==> src/rtl/button_event_if.sv <==
// Button event bus: tick and button level in, registered level plus one-cycle event pulses out.
interface button_event_if;
  logic en_i;
  logic in;
  logic pressed_o;
  logic press_o;
  logic release_o;
  logic short_o;
  logic double_o;
  logic long_o;
  logic repeat_o;

  modport master (
    output en_i, in,
    input  pressed_o, press_o, release_o, short_o, double_o, long_o, repeat_o
  );

  modport slave (
    input  en_i, in,
    output pressed_o, press_o, release_o, short_o, double_o, long_o, repeat_o
  );
endinterface

==> src/rtl/button_event.sv <==
// Classifies a debounced button into press/release edges and short, double, long and repeat gestures,
// timed in en_i ticks. Every output is registered one cycle after the sampling edge.
module button_event #(
  parameter int LONG_EN_COUNT   = 16,
  parameter int GAP_EN_COUNT    = 8,
  parameter int REPEAT_EN_COUNT = 4
) (
  input logic clk,
  input logic rst_n,
  button_event_if.slave bus
);

  localparam int MAX_LG  = (LONG_EN_COUNT > GAP_EN_COUNT) ? LONG_EN_COUNT : GAP_EN_COUNT;
  localparam int MAX_CNT = (MAX_LG > REPEAT_EN_COUNT) ? MAX_LG : REPEAT_EN_COUNT;
  localparam int CNT_W   = $clog2(MAX_CNT + 1);

  localparam logic [CNT_W-1:0] LONG_LAST = CNT_W'(LONG_EN_COUNT - 1);
  localparam logic [CNT_W-1:0] GAP_LAST  = CNT_W'(GAP_EN_COUNT - 1);
  localparam logic [CNT_W-1:0] REP_LAST  = CNT_W'(REPEAT_EN_COUNT - 1);

  typedef enum logic [2:0] {IDLE, PRESS1, GAP, PRESS2, HELD} state_t;

  state_t           state, state_nxt;
  logic [CNT_W-1:0] cnt, cnt_nxt;
  logic             in_q;
  logic             rise, fall;
  logic             long_hit, gap_hit, rep_hit;

  logic press_p0, release_p0, short_p0, double_p0, long_p0, repeat_p0;
  logic press_p1, release_p1, short_p1, double_p1, long_p1, repeat_p1;

  assign rise     = bus.in & ~in_q;
  assign fall     = ~bus.in & in_q;
  assign long_hit = bus.en_i && (cnt == LONG_LAST);
  assign gap_hit  = bus.en_i && (cnt == GAP_LAST);
  assign rep_hit  = bus.en_i && (cnt == REP_LAST);

  always_ff @(posedge clk or negedge rst_n) begin
    if (!rst_n) begin
      state <= IDLE;
      cnt   <= '0;
      in_q  <= 1'b0;
    end else begin
      state <= state_nxt;
      cnt   <= cnt_nxt;
      in_q  <= bus.in;
    end
  end

  // Edges take priority over thresholds; out-of-place edges simply fall through.
  always_comb begin
    state_nxt = state;
    cnt_nxt   = cnt;
    case (state)
      IDLE: begin
        if (rise) state_nxt = PRESS1;
      end
      PRESS1: begin
        if (fall)          state_nxt = GAP;
        else if (long_hit) state_nxt = HELD;
        else if (bus.en_i) cnt_nxt   = cnt + CNT_W'(1);
      end
      GAP: begin
        if (rise)          state_nxt = PRESS2;
        else if (gap_hit)  state_nxt = IDLE;
        else if (bus.en_i) cnt_nxt   = cnt + CNT_W'(1);
      end
      PRESS2: begin
        if (fall)          state_nxt = IDLE;
        else if (long_hit) state_nxt = HELD;
        else if (bus.en_i) cnt_nxt   = cnt + CNT_W'(1);
      end
      HELD: begin
        if (fall)          state_nxt = IDLE;
        else if (rep_hit)  cnt_nxt   = '0;
        else if (bus.en_i) cnt_nxt   = cnt + CNT_W'(1);
      end
      default: state_nxt = IDLE;
    endcase
    if (state_nxt != state) cnt_nxt = '0;
  end

  always_comb begin
    press_p0   = 1'b0;
    release_p0 = 1'b0;
    short_p0   = 1'b0;
    double_p0  = 1'b0;
    long_p0    = 1'b0;
    repeat_p0  = 1'b0;
    case (state)
      IDLE: press_p0 = rise;
      PRESS1: begin
        release_p0 = fall;
        long_p0    = !fall && long_hit;
      end
      GAP: begin
        press_p0 = rise;
        short_p0 = !rise && gap_hit;
      end
      PRESS2: begin
        release_p0 = fall;
        double_p0  = fall;
        short_p0   = !fall && long_hit;
        long_p0    = !fall && long_hit;
      end
      HELD: begin
        release_p0 = fall;
        repeat_p0  = !fall && rep_hit;
      end
      default: ;
    endcase
  end

  // p0 -> p1: event pulses registered
  always_ff @(posedge clk or negedge rst_n) begin
    if (!rst_n) begin
      press_p1   <= 1'b0;
      release_p1 <= 1'b0;
      short_p1   <= 1'b0;
      double_p1  <= 1'b0;
      long_p1    <= 1'b0;
      repeat_p1  <= 1'b0;
    end else begin
      press_p1   <= press_p0;
      release_p1 <= release_p0;
      short_p1   <= short_p0;
      double_p1  <= double_p0;
      long_p1    <= long_p0;
      repeat_p1  <= repeat_p0;
    end
  end

  assign bus.pressed_o = in_q;
  assign bus.press_o   = press_p1;
  assign bus.release_o = release_p1;
  assign bus.short_o   = short_p1;
  assign bus.double_o  = double_p1;
  assign bus.long_o    = long_p1;
  assign bus.repeat_o  = repeat_p1;

endmodule
==> src/flat_wrapper.sv <==
// flat-port wrapper written by rule: the top's interface ports become plain ports
module button_event_flat 
#(
  parameter int LONG_EN_COUNT   = 16,
  parameter int GAP_EN_COUNT    = 8,
  parameter int REPEAT_EN_COUNT = 4
)
  (clk, rst_n, bus_en_i, bus_in, bus_pressed_o, bus_press_o, bus_release_o, bus_short_o, bus_double_o, bus_long_o, bus_repeat_o);
  button_event_if bus_i ();
  input logic clk;
  input logic rst_n;
  input wire logic [$bits(bus_i.en_i)-1:0] bus_en_i;
  input wire logic [$bits(bus_i.in)-1:0] bus_in;
  output wire logic [$bits(bus_i.pressed_o)-1:0] bus_pressed_o;
  output wire logic [$bits(bus_i.press_o)-1:0] bus_press_o;
  output wire logic [$bits(bus_i.release_o)-1:0] bus_release_o;
  output wire logic [$bits(bus_i.short_o)-1:0] bus_short_o;
  output wire logic [$bits(bus_i.double_o)-1:0] bus_double_o;
  output wire logic [$bits(bus_i.long_o)-1:0] bus_long_o;
  output wire logic [$bits(bus_i.repeat_o)-1:0] bus_repeat_o;
  assign bus_i.en_i = bus_en_i;
  assign bus_i.in = bus_in;
  assign bus_pressed_o = bus_i.pressed_o;
  assign bus_press_o = bus_i.press_o;
  assign bus_release_o = bus_i.release_o;
  assign bus_short_o = bus_i.short_o;
  assign bus_double_o = bus_i.double_o;
  assign bus_long_o = bus_i.long_o;
  assign bus_repeat_o = bus_i.repeat_o;
  button_event #(.LONG_EN_COUNT(LONG_EN_COUNT), .GAP_EN_COUNT(GAP_EN_COUNT), .REPEAT_EN_COUNT(REPEAT_EN_COUNT)) u_core (.clk(clk), .rst_n(rst_n), .bus(bus_i));
endmodule
==> config.mk <==
export PLATFORM = ihp-sg13g2
export DESIGN_NAME = button_event_flat
export DESIGN_NICKNAME = d
export VERILOG_FILES = /design/src/rtl/button_event_if.sv /design/src/rtl/button_event.sv /design/src/flat_wrapper.sv
export SDC_FILE = /design/constraint.sdc
export NUM_CORES = 1
export LEC_CHECK = 0
export BUFFER_PORTS_ARGS = -buffer_cell sg13g2_buf_2
export CORE_AREA = 20 20 83 86
export CTS_CLUSTER_DIAMETER = 100
export DETAILED_ROUTE_END_ITERATION = 16
export DIE_AREA = 0 0 103 106
export GPL_ROUTABILITY_DRIVEN = 0
export MAX_ROUTING_LAYER = Metal4
export PLACE_DENSITY = 0.64
export SKIP_LAST_GASP = 1
export SLEW_MARGIN = 5
export SYNTH_ARGS = -nofsm -noshare
export SYNTH_HDL_FRONTEND = slang
export SYNTH_SLANG_ARGS = --single-unit
==> constraint.sdc <==
create_clock -name clk -period 1.1 [get_ports clk]
set_input_delay 0.055 -clock clk [delete_from_list [all_inputs] [get_ports clk]]
set_output_delay 0.055 -clock clk [all_outputs]
set_load 0.03 [all_outputs]
==> results of run 1 <==
## placed cells by master, fill, tap and decap left out, drive strengths merged, types with 2 or more instances in the layout
| master | instances |
|---|---|
| buf | 24 |
| nand2 | 3 |
| nor2 | 13 |
| a21oi | 3 |
| and3 | 2 |
| o21ai | 3 |
| nor3 | 4 |
| nor2b | 2 |
| xor2 | 3 |
| a221oi | 2 |
| dfrbpq | 15 |
| nand3 | 5 |
| inv | 5 |
| nand4 | 4 |
| nand2b | 4 |
| or3 | 2 |
| xnor2 | 2 |
## worst paths after layout
check	from	endpoint	slack (ns)
min	bus_en_i	u_core.bus.repeat_o	0.10
min in group asynchronous	rst_n	u_core.state[1]	0.12
max	u_core.state[0]	u_core.cnt[4]	0.07
max in group asynchronous	rst_n	u_core.cnt[4]	0.67
min reg2reg	u_core.cnt[4]	u_core.bus.repeat_o	0.36
max reg2reg	u_core.state[0]	u_core.cnt[4]	0.07
## critical path, delay by kind of cell, from the launching register on
kind,cells,cell delay [ns]
DFF,1,0.25
AOI/OAI and AO/OA,1,0.09
and+or+nand+nor,4,0.56
## report_power, final
part | switching, W | internal [W] | total [W]
logic | 0.000152 | 0.000114 | 0.000266
registers | 0.0000450 | 0.000847 | 0.000892
clock network | 0.000117 | 0.0000923 | 0.000209
total | 0.000314 | 0.00105 | 0.00137
## metrics by stage
stage | setup slack (ns) | TNS, ns | utilization [%] | std cells | instance area, µm²
after floorplan | 0.0370 | 0 | - | 76 | 1320
after global placement | 0.0951 | 0 | 38.8 | 94 | 1460
after detailed placement | 0.0596 | 0 | 38.8 | 94 | 1460
after CTS | 0.0434 | 0 | 40.6 | 101 | 1530
after global routing | -0.0191 | -0.0463 | 41.1 | 101 | 1550
final | 0.0703 | 0 | 41.1 | 101 | 1550
## registers in the layout, indices dropped and copies added (netlist names)
register / count
u_core.bus.press_o: 1
u_core.state: 3
u_core.bus.double_o: 1
u_core.bus.release_o: 1
u_core.bus.short_o: 1
u_core.cnt: 5
u_core.bus.repeat_o: 1
u_core.bus.long_o: 1
u_core.bus.pressed_o: 1
## cell families after synthesis
logic type / Yosys count / synth area share (%)
AO/OA/AOI/OAI: 10 / 8.09
buffers and inverters: 5 / 2.74
flip-flops: 15 / 55.6
XOR/XNOR: 5 / 5.49
AND/OR/NAND/NOR: 41 / 28.1
## metal layers
| metal | part of all wire, % | vias up |
|---|---|---|
| Metal2 | 54 | 248 |
| Metal5 | 0 | - |
| Metal1 | - | 326 |
| Metal4 | 3.5 | 0 |
| Metal3 | 42 | 22 |
## cell type report
type                            instances  share of cell area [%]
Inverter                                4                    1.40
Clock buffer                            5                    2.92
Multi-Input combinational cell         56                    35.6
Clock inverter                          1                   0.351
Sequential cell                        15                    47.5
Timing Repair Buffer                   20                    12.3
## repair_timing
item / CTS / global route
gates resized for setup: 0 / 4
hold buffers: 1 / 0
hold endpoints to repair: 1 / 0
setup buffers: 0 / 0
setup endpoints to repair: 0 / 7
==> results_dict.tcl, run 1 <==
set metrics [dict create \
    antenna_found_initial 0 \
    grt_use_metal4_pct 0 \
    antenna_cells 0 \
    num_rows 16 \
    yosysMostFrequentCell "dfrbpq_1" \
    synth_common_cells "15 x dfrbpq_1, 12 x nor2_1, 5 x nand3_1" \
    total_power_w 0.00137 \
    io_buffers 10 \
    coreArea_um2 3770 \
    grt_use_metal2_pct 7.82 \
    top_usage_layer "Metal2" \
    max_stage_delay_ns 0.25 \
    netlist_area_um2 1320 \
    die_w_um 103 \
    holdPathStages 3 \
    wl_metal4_um 76 \
    worstPathRequired_ns 1.15 \
    cts_sinks 15 \
    yosysWarnings 1 \
    hold_viol 0 \
    powerDensity_nw_per_um2 881 \
    grt_pass1_vias 586 \
    routedWlPerCell_um 21.7 \
    drv_cap 0 \
    cp.arrival_ns 1.08 \
    critical-path-top-cell-by-count "nor2_1" \
    cts.reportedPaths.clkPinSlew_ns 0.05 \
    min_path_type "in2reg" \
    slew_headroom_pct 90.7 \
    synth_top_flop_cell "dfrbpq_1" \
    wirelength_mm 2.19 \
    ys_seq_elements 15 \
    cts-root-buf "buf_2" \
    clockBufferDepth 2 \
    fin_crit_sh_pct 93.6 \
    io_pins 11 \
    worst-r2r-cell-count 5 \
    multi_input_area_um2 552 \
    worst_pin_slew_ns 0.234 \
    syn-num-nets 80 \
    drc 0 \
    gr-usage-all-layers_pct 4.29 \
    cts_made_buffers 5 \
    drv_fanout 0 \
    drt-pass1-iter-count 4 \
    regArea_um2 737 \
    fin_hold_ws_ns 0.101 \
    dieArea_um2 10900 \
    worstPathCellList "nand2b_1 > nor2_1 > a221oi_1 > or3_2 > nor2_1" \
    yosysTopAreaCellShare_pct 55.6 \
    setup_viol 0 \
    start_util_pct 35.0 \
    synth-seq-area-share_pct 55.6 \
    die_y_um 106 \
    vias 596 \
    h-tree-depth 2 \
    cp_max_fo 6 \
    worstSetupStartpointType "register" \
    worst-setup-path-type "reg2reg" \
    fillers 245 \
    grt_overflow 0 \
    drv_slew 0 \
    period_needed_ns 1.03 \
    end_kind "register" \
    finalNetCount 106 \
    rsz0062_at_grt "yes" \
    ant_nets 0 \
    tritoncts "built" \
    timing.fmax_mhz 971 \
    syn_area_per_cell_um2 17.4 \
    grt_pass1_wl_mm 3.49 \
    dr_wl_metal3_um 923 \
    grt_max_degree 9 \
    grt_use_metal3_pct 4.84 \
    vdd_drop_max_uv 3400 \
    netlist_top_cells_area "dfrbpq_1 56%, nor2_1 6.6%, nand3_1 3.4%" \
    nWellTaps 0 \
    crit_path_top_delay_cell "dfrbpq_1" \
    clock_latency_ns 0.18 \
    final_layout_size_suffix_gt1_share_pct 20.8 \
    hpwl_mm 1.69 \
    yosysTopAreaCell "dfrbpq_1" \
    status "finished clean" \
    routed_via_density 5.90 \
    drt_iter0_markers 59 \
    synth_cell_types 24 \
    p_leak_nw 145 \
    wl_metal2_mm 1.19 \
    skew_ns 0.00602 \
    synth_cells 76 \
    area_growth_syn_to_layout_pct 17.3 \
]
Power figures use the tool's default switching activity.
==> inputs of run 2 (changes only) <==
- REMOVE_ABC_BUFFERS: default -> 1
==> run 2 against run 1 <==
  * Hold slack better by 0.017 ns
  * Largest cell class unchanged
  * Design area is 0.58% lower
  * Setup slack worse by 0.030 ns
  * First-iteration DRC count is 46% lower
  * Via count is 3.5% higher
  * Fmax is 2.8% lower
  * Clock-buffer cell count stayed put
==> results_dict.tcl, run 2 (synthesized netlist as in run 1, its figures left out) <==
set metrics [dict create \
    grt_pass1_vias 650 \
    wl_metal2_mm 1.17 \
    antenna_cells 0 \
    area_growth_syn_to_layout_pct 16.6 \
    hold_viol 0 \
    cts-root-buf "buf_2" \
    setup_ws_ns 0.0403 \
    largest_reg_flops 5 \
    drt-pass1-iter-count 4 \
    worstPathRequired_ns 1.15 \
    io_buffers 10 \
    grt_max_degree 9 \
    skew_ns 0.00889 \
    vdd_drop_max_uv 4380 \
    vias 617 \
    antenna_found_initial 0 \
    p_leak_nw 144 \
    final_cell_area_um2 1540 \
    gr-usage-all-layers_pct 4.34 \
    cts_sinks 15 \
    drc 0 \
    slew_headroom_pct 91.3 \
    dr_wl_metal3_um 998 \
    routed_via_density 6.11 \
    holdPathStages 3 \
    cp_max_fo 5 \
    min_path_type "in2reg" \
    final.setup.tns_ns 0 \
    top_register "u_core.cnt" \
    place_area_um2 1460 \
    period_needed_ns 1.06 \
    layout_common_cells "16 x buf_2, 14 x dfrbpq_1, 11 x nor2_1" \
    worstSetupStartpointType "input pin" \
    cts.reportedPaths.clkPinSlew_ns 0.04 \
    cts_made_buffers 5 \
    die_y_um 106 \
    grt_pass1_wl_mm 3.65 \
    r2r_slack_ns 0.06 \
    fillers 243 \
    top_regs "u_core.cnt x5, u_core.state x3" \
    ant_nets 0 \
    die_w_um 103 \
    fin_crit_sh_pct 96.3 \
    tritoncts "built" \
    powerDensity_nw_per_um2 881 \
    final_common_cell "buf_2" \
    status "finished clean" \
    io_pins 11 \
    dieArea_um2 10900 \
    coreArea_um2 3770 \
    grt_overflow 0 \
    nWellTaps 0 \
    end_kind "register" \
    setup_viol 0 \
    h-tree-depth 2 \
    drt_iter0_markers 32 \
    total_power_w 0.00136 \
    dp.cells 93 \
    dp_slack_ns 0.0307 \
    worst-r2r-cell-count 5 \
    final_layout_size_suffix_gt1_share_pct 21.8 \
    cp.arrival_ns 1.11 \
    worst_pin_slew_ns 0.219 \
    drv_fanout 0 \
    finalNetCount 106 \
    final_cell_count_no_fill 101 \
    rsz0062_at_grt "yes" \
    routedWlPerCell_um 21.8 \
    drv_cap 0 \
    start_util_pct 35.0 \
    num_rows 16 \
    wl_metal4_um 31 \
    clockBufferDepth 2 \
    worst-setup-path-type "in2reg" \
    hpwl_mm 1.70 \
    drv_slew 0 \
    timing.fmax_mhz 944 \
    clock_latency_ns 0.18 \
    wirelength_mm 2.20 \
]
[run 2: changes by cell type in the layout (fill, tap and decap cells not counted)]
cell | before | now
buf_1 | 7 | 8
buf_8 | 1 | 0
nor2_1 | 12 | 11
nor2_2 | 1 | 2
nor2b_1 | 2 | 1
nor2b_2 | 0 | 1
[run 2: what timing repair did]
item / CTS / global route
hold buffers: 1 / 0
endpoints found under the hold margin: 1 / 0
resized for setup: 0 / 4
endpoints found under the setup margin: 0 / 8
setup buffers: 0 / 1
[run 2: layout make-up]
| cell class | count | area (µm²) | area share [%] |
|---|---|---|---|
| Sequential cell | 15 | 737 | 47.8 |
| Clock buffer | 5 | 45.4 | 2.94 |
| Multi-Input combinational cell | 56 | 559 | 36.2 |
| Inverter | 4 | 21.8 | 1.41 |
| Timing Repair Buffer | 20 | 174 | 11.3 |
| Clock inverter | 1 | 5.44 | 0.353 |
[run 2: path summary, 6_finish.rpt]
kind,from,to
setup / recovery,bus_in,u_core.cnt[2]
setup reg to reg,u_core.cnt[1],u_core.cnt[2]
min in group asynchronous,rst_n,u_core.cnt[3]
max in group asynchronous,rst_n,u_core.bus.release_o
hold / removal,bus_en_i,u_core.bus.repeat_o
hold reg to reg,u_core.cnt[1],u_core.cnt[1]
[run 2: per-stage QoR]
stage / hold WS, ns / util [%]
final: 0.118 / 40.9
after global routing: 0.121 / 40.9
after CTS: 0.116 / 40.4
after detailed placement: 0.168 / 38.6
after global placement: 0.166 / 38.6
after floorplan: 0.0872 / -
[run 2: critical path, stage by stage]
cell and delay, ns:
dlygate4sd3_1 0.36, buf_2 0.09, nand2b_1 0.07, nand4_1 0.15, a221oi_1 0.19, or3_2 0.17
nor2_2 0.04
[run 2: power by group]
part	total, W	switching (W)	internal (W)
Combinational	0.000256	0.000149	0.000108
Clock	0.000207	0.000114	0.0000924
Sequential	0.000895	0.0000477	0.000847
[run 2: routing by layer]
metal / track usage, % / part of all wire [%] / up-vias
Metal3: 5.10 / 45 / 13
Metal1: - / - / 326
Metal5: - / 0 / -
Metal4: 0 / 1.4 / 0
Metal2: 7.63 / 53 / 278
==> inputs of run 3 (changes only) <==
- HOLD_SLACK_MARGIN: default -> 0.15
- MAX_ROUTING_LAYER: Metal4 -> default
==> run 3 against run 2 <==
  * Critical endpoint unchanged
  * Die area unchanged
  * Sequential share of layout area fell by 0.99 points
  * Clock-buffer cell count unchanged
  * Combinational power increased by 2%
  * Critical path type unchanged
  * Highest routed layer unchanged
  * Non-clock buffer count is 2 higher
  * Hold slack better by 0.12 ns
  * Final cell count up 2.0%
  * Setup slack worse by 0.00057 ns
  * Register-to-register slack is essentially flat
  * Power grew 0.42%
  * Critical path depth stayed put
==> results_dict.tcl, run 3 (synthesized netlist as in run 1, its figures left out) <==
set metrics [dict create \
    area_growth_syn_to_layout_pct 19.1 \
    vdd_drop_max_uv 4500 \
    tritoncts "built" \
    ant_nets 0 \
    worst-setup-path-type "in2reg" \
    h-tree-depth 2 \
    antenna_cells 0 \
    num_rows 16 \
    antenna_found_initial 0 \
    fillers 241 \
    dieArea_um2 10900 \
    drt-pass1-iter-count 4 \
    grt_pass1_vias 656 \
    powerDensity_nw_per_um2 866 \
    grt_overflow 0 \
    layout_common_cells "16 x buf_2, 14 x dfrbpq_1, 11 x nor2_1" \
    slew_headroom_pct 91.2 \
    hpwl_mm 1.70 \
    drt_iter0_markers 49 \
    final.setup.tns_ns 0 \
    min_path_type "in2reg" \
    period_needed_ns 1.06 \
    timing.fmax_mhz 943 \
    final_common_cell "buf_2" \
    grt_pass1_wl_mm 3.67 \
    drv_fanout 0 \
    drc 0 \
    worstPathRequired_ns 1.15 \
    rsz0062_at_grt "yes" \
    vias 644 \
    status "finished clean" \
    reg2reg_from "u_core.cnt[1]" \
    nWellTaps 0 \
    crit_path_top_delay_cell "dlygate4sd3_1" \
    die_w_um 103 \
    routedWlPerCell_um 21.9 \
    worstSetupStartpointType "input pin" \
    finalNetCount 108 \
    largest_reg_flops 5 \
    worstHoldEndpoint "u_core.cnt[4]" \
    worst-r2r-cell-count 5 \
    wirelength_mm 2.26 \
    grt_max_degree 9 \
    gr-usage-all-layers_pct 3.12 \
    start_util_pct 35.0 \
    p_leak_nw 143 \
    final_cell_count_no_fill 103 \
    holdPathStages 5 \
    drv_cap 0 \
    setup_viol 0 \
    cts.reportedPaths.clkPinSlew_ns 0.05 \
    cp.arrival_ns 1.11 \
    cts_made_buffers 5 \
    final_layout_size_suffix_gt1_share_pct 21.4 \
    hold_start "bus_en_i" \
    routed_via_density 6.25 \
    io_pins 11 \
    max_stage_delay_ns 0.36 \
    drv_slew 0 \
    top_register "u_core.cnt" \
    die_y_um 106 \
    hold_viol 0 \
    fin_crit_sh_pct 96.4 \
    end_kind "register" \
    top_regs "u_core.cnt x5, u_core.state x3" \
    io_buffers 10 \
    clockBufferDepth 2 \
    worstPathCellList "dlygate4sd3_1 > buf_2 > nand2b_1 > nand4_1 > a221oi_1 > or3_2 > nor2_2" \
    r2r-end "u_core.cnt[2]" \
    dp.cells 93 \
    r2r_slack_ns 0.05 \
    cts-root-buf "buf_2" \
    clock_latency_ns 0.18 \
    cp_max_fo 5 \
    coreArea_um2 3770 \
    worst_pin_slew_ns 0.220 \
    cts_sinks 15 \
    skew_ns 0.0102 \
]
run 3: cell count changes in the layout (fill, tap and decap cells not counted), sizes merged:
| cell | change |
|---|---|
| dlygate4sd3 | +2 |
run 3: cell type report:
type                    count  area (µm²)  area share [%]
flip-flops and latches     15         737            46.8
multi-input cells          56         559            35.5
repair buffers             22         207            13.1
clock buffers               5        45.4            2.88
inverters                   4        21.8            1.38
clock inverters             1        5.44           0.346
run 3: worst max-delay path by stage:
stage / from / endpoint / slack [ns]
floorplan: u_core.cnt[0] / u_core.cnt[2] / 0.04
global placement: u_core.cnt[1] / u_core.cnt[1] / 0.07
detailed placement: u_core.cnt[1] / u_core.cnt[3] / 0.03
CTS: u_core.cnt[1] / u_core.cnt[2] / 0.01
global route: bus_in / u_core.cnt[2] / -0.03
finish: bus_in / u_core.cnt[2] / 0.04
run 3: metal layers:
layer / global-route usage [%] / vias up / wire [µm]
Metal2: 7.68 / 299 / 1150
Metal1: - / 330 / -
Metal5: 0 / - / 0
Metal3: 5.17 / 15 / 1030
Metal4: 0 / 0 / 74
run 3: power by group:
group | total [W] | switching [W] | internal (W)
sequential | 0.000895 | 0.0000475 | 0.000847
combinational | 0.000262 | 0.000151 | 0.000112
clock | 0.000206 | 0.000114 | 0.0000924
total | 0.00136 | 0.000312 | 0.00105
run 3: stage by stage:
| step | total power, W | setup WS, ns | instance area, µm² | hold WS [ns] | utilization, % |
|---|---|---|---|---|---|
| after CTS | 0.00136 | 0.0108 | 1560 | 0.219 | 41.3 |
| after floorplan | 0.00106 | 0.0368 | 1310 | 0.0872 | - |
| after global placement | 0.00114 | 0.0720 | 1460 | 0.166 | 38.6 |
| after detailed placement | 0.00115 | 0.0307 | 1460 | 0.168 | 38.6 |
| final | 0.00136 | 0.0397 | 1570 | 0.241 | 41.7 |
| after global routing | 0.00143 | -0.0312 | 1570 | 0.227 | 41.7 |
run 3: timing repair:
action / 4_1_cts / 5_1_grt
hold buffers: 3 / 0
setup buffers: 0 / 1
hold endpoints to repair: 12 / 0
setup endpoints to repair: 0 / 8
gates resized for setup: 0 / 4
run 3: critical path: cells and delay by family:
kind	cells	cell delay (ns)
AOI/OAI and AO/OA	1	0.19
and+or+nand+nor	4	0.41
buffers and inverters	2	0.45
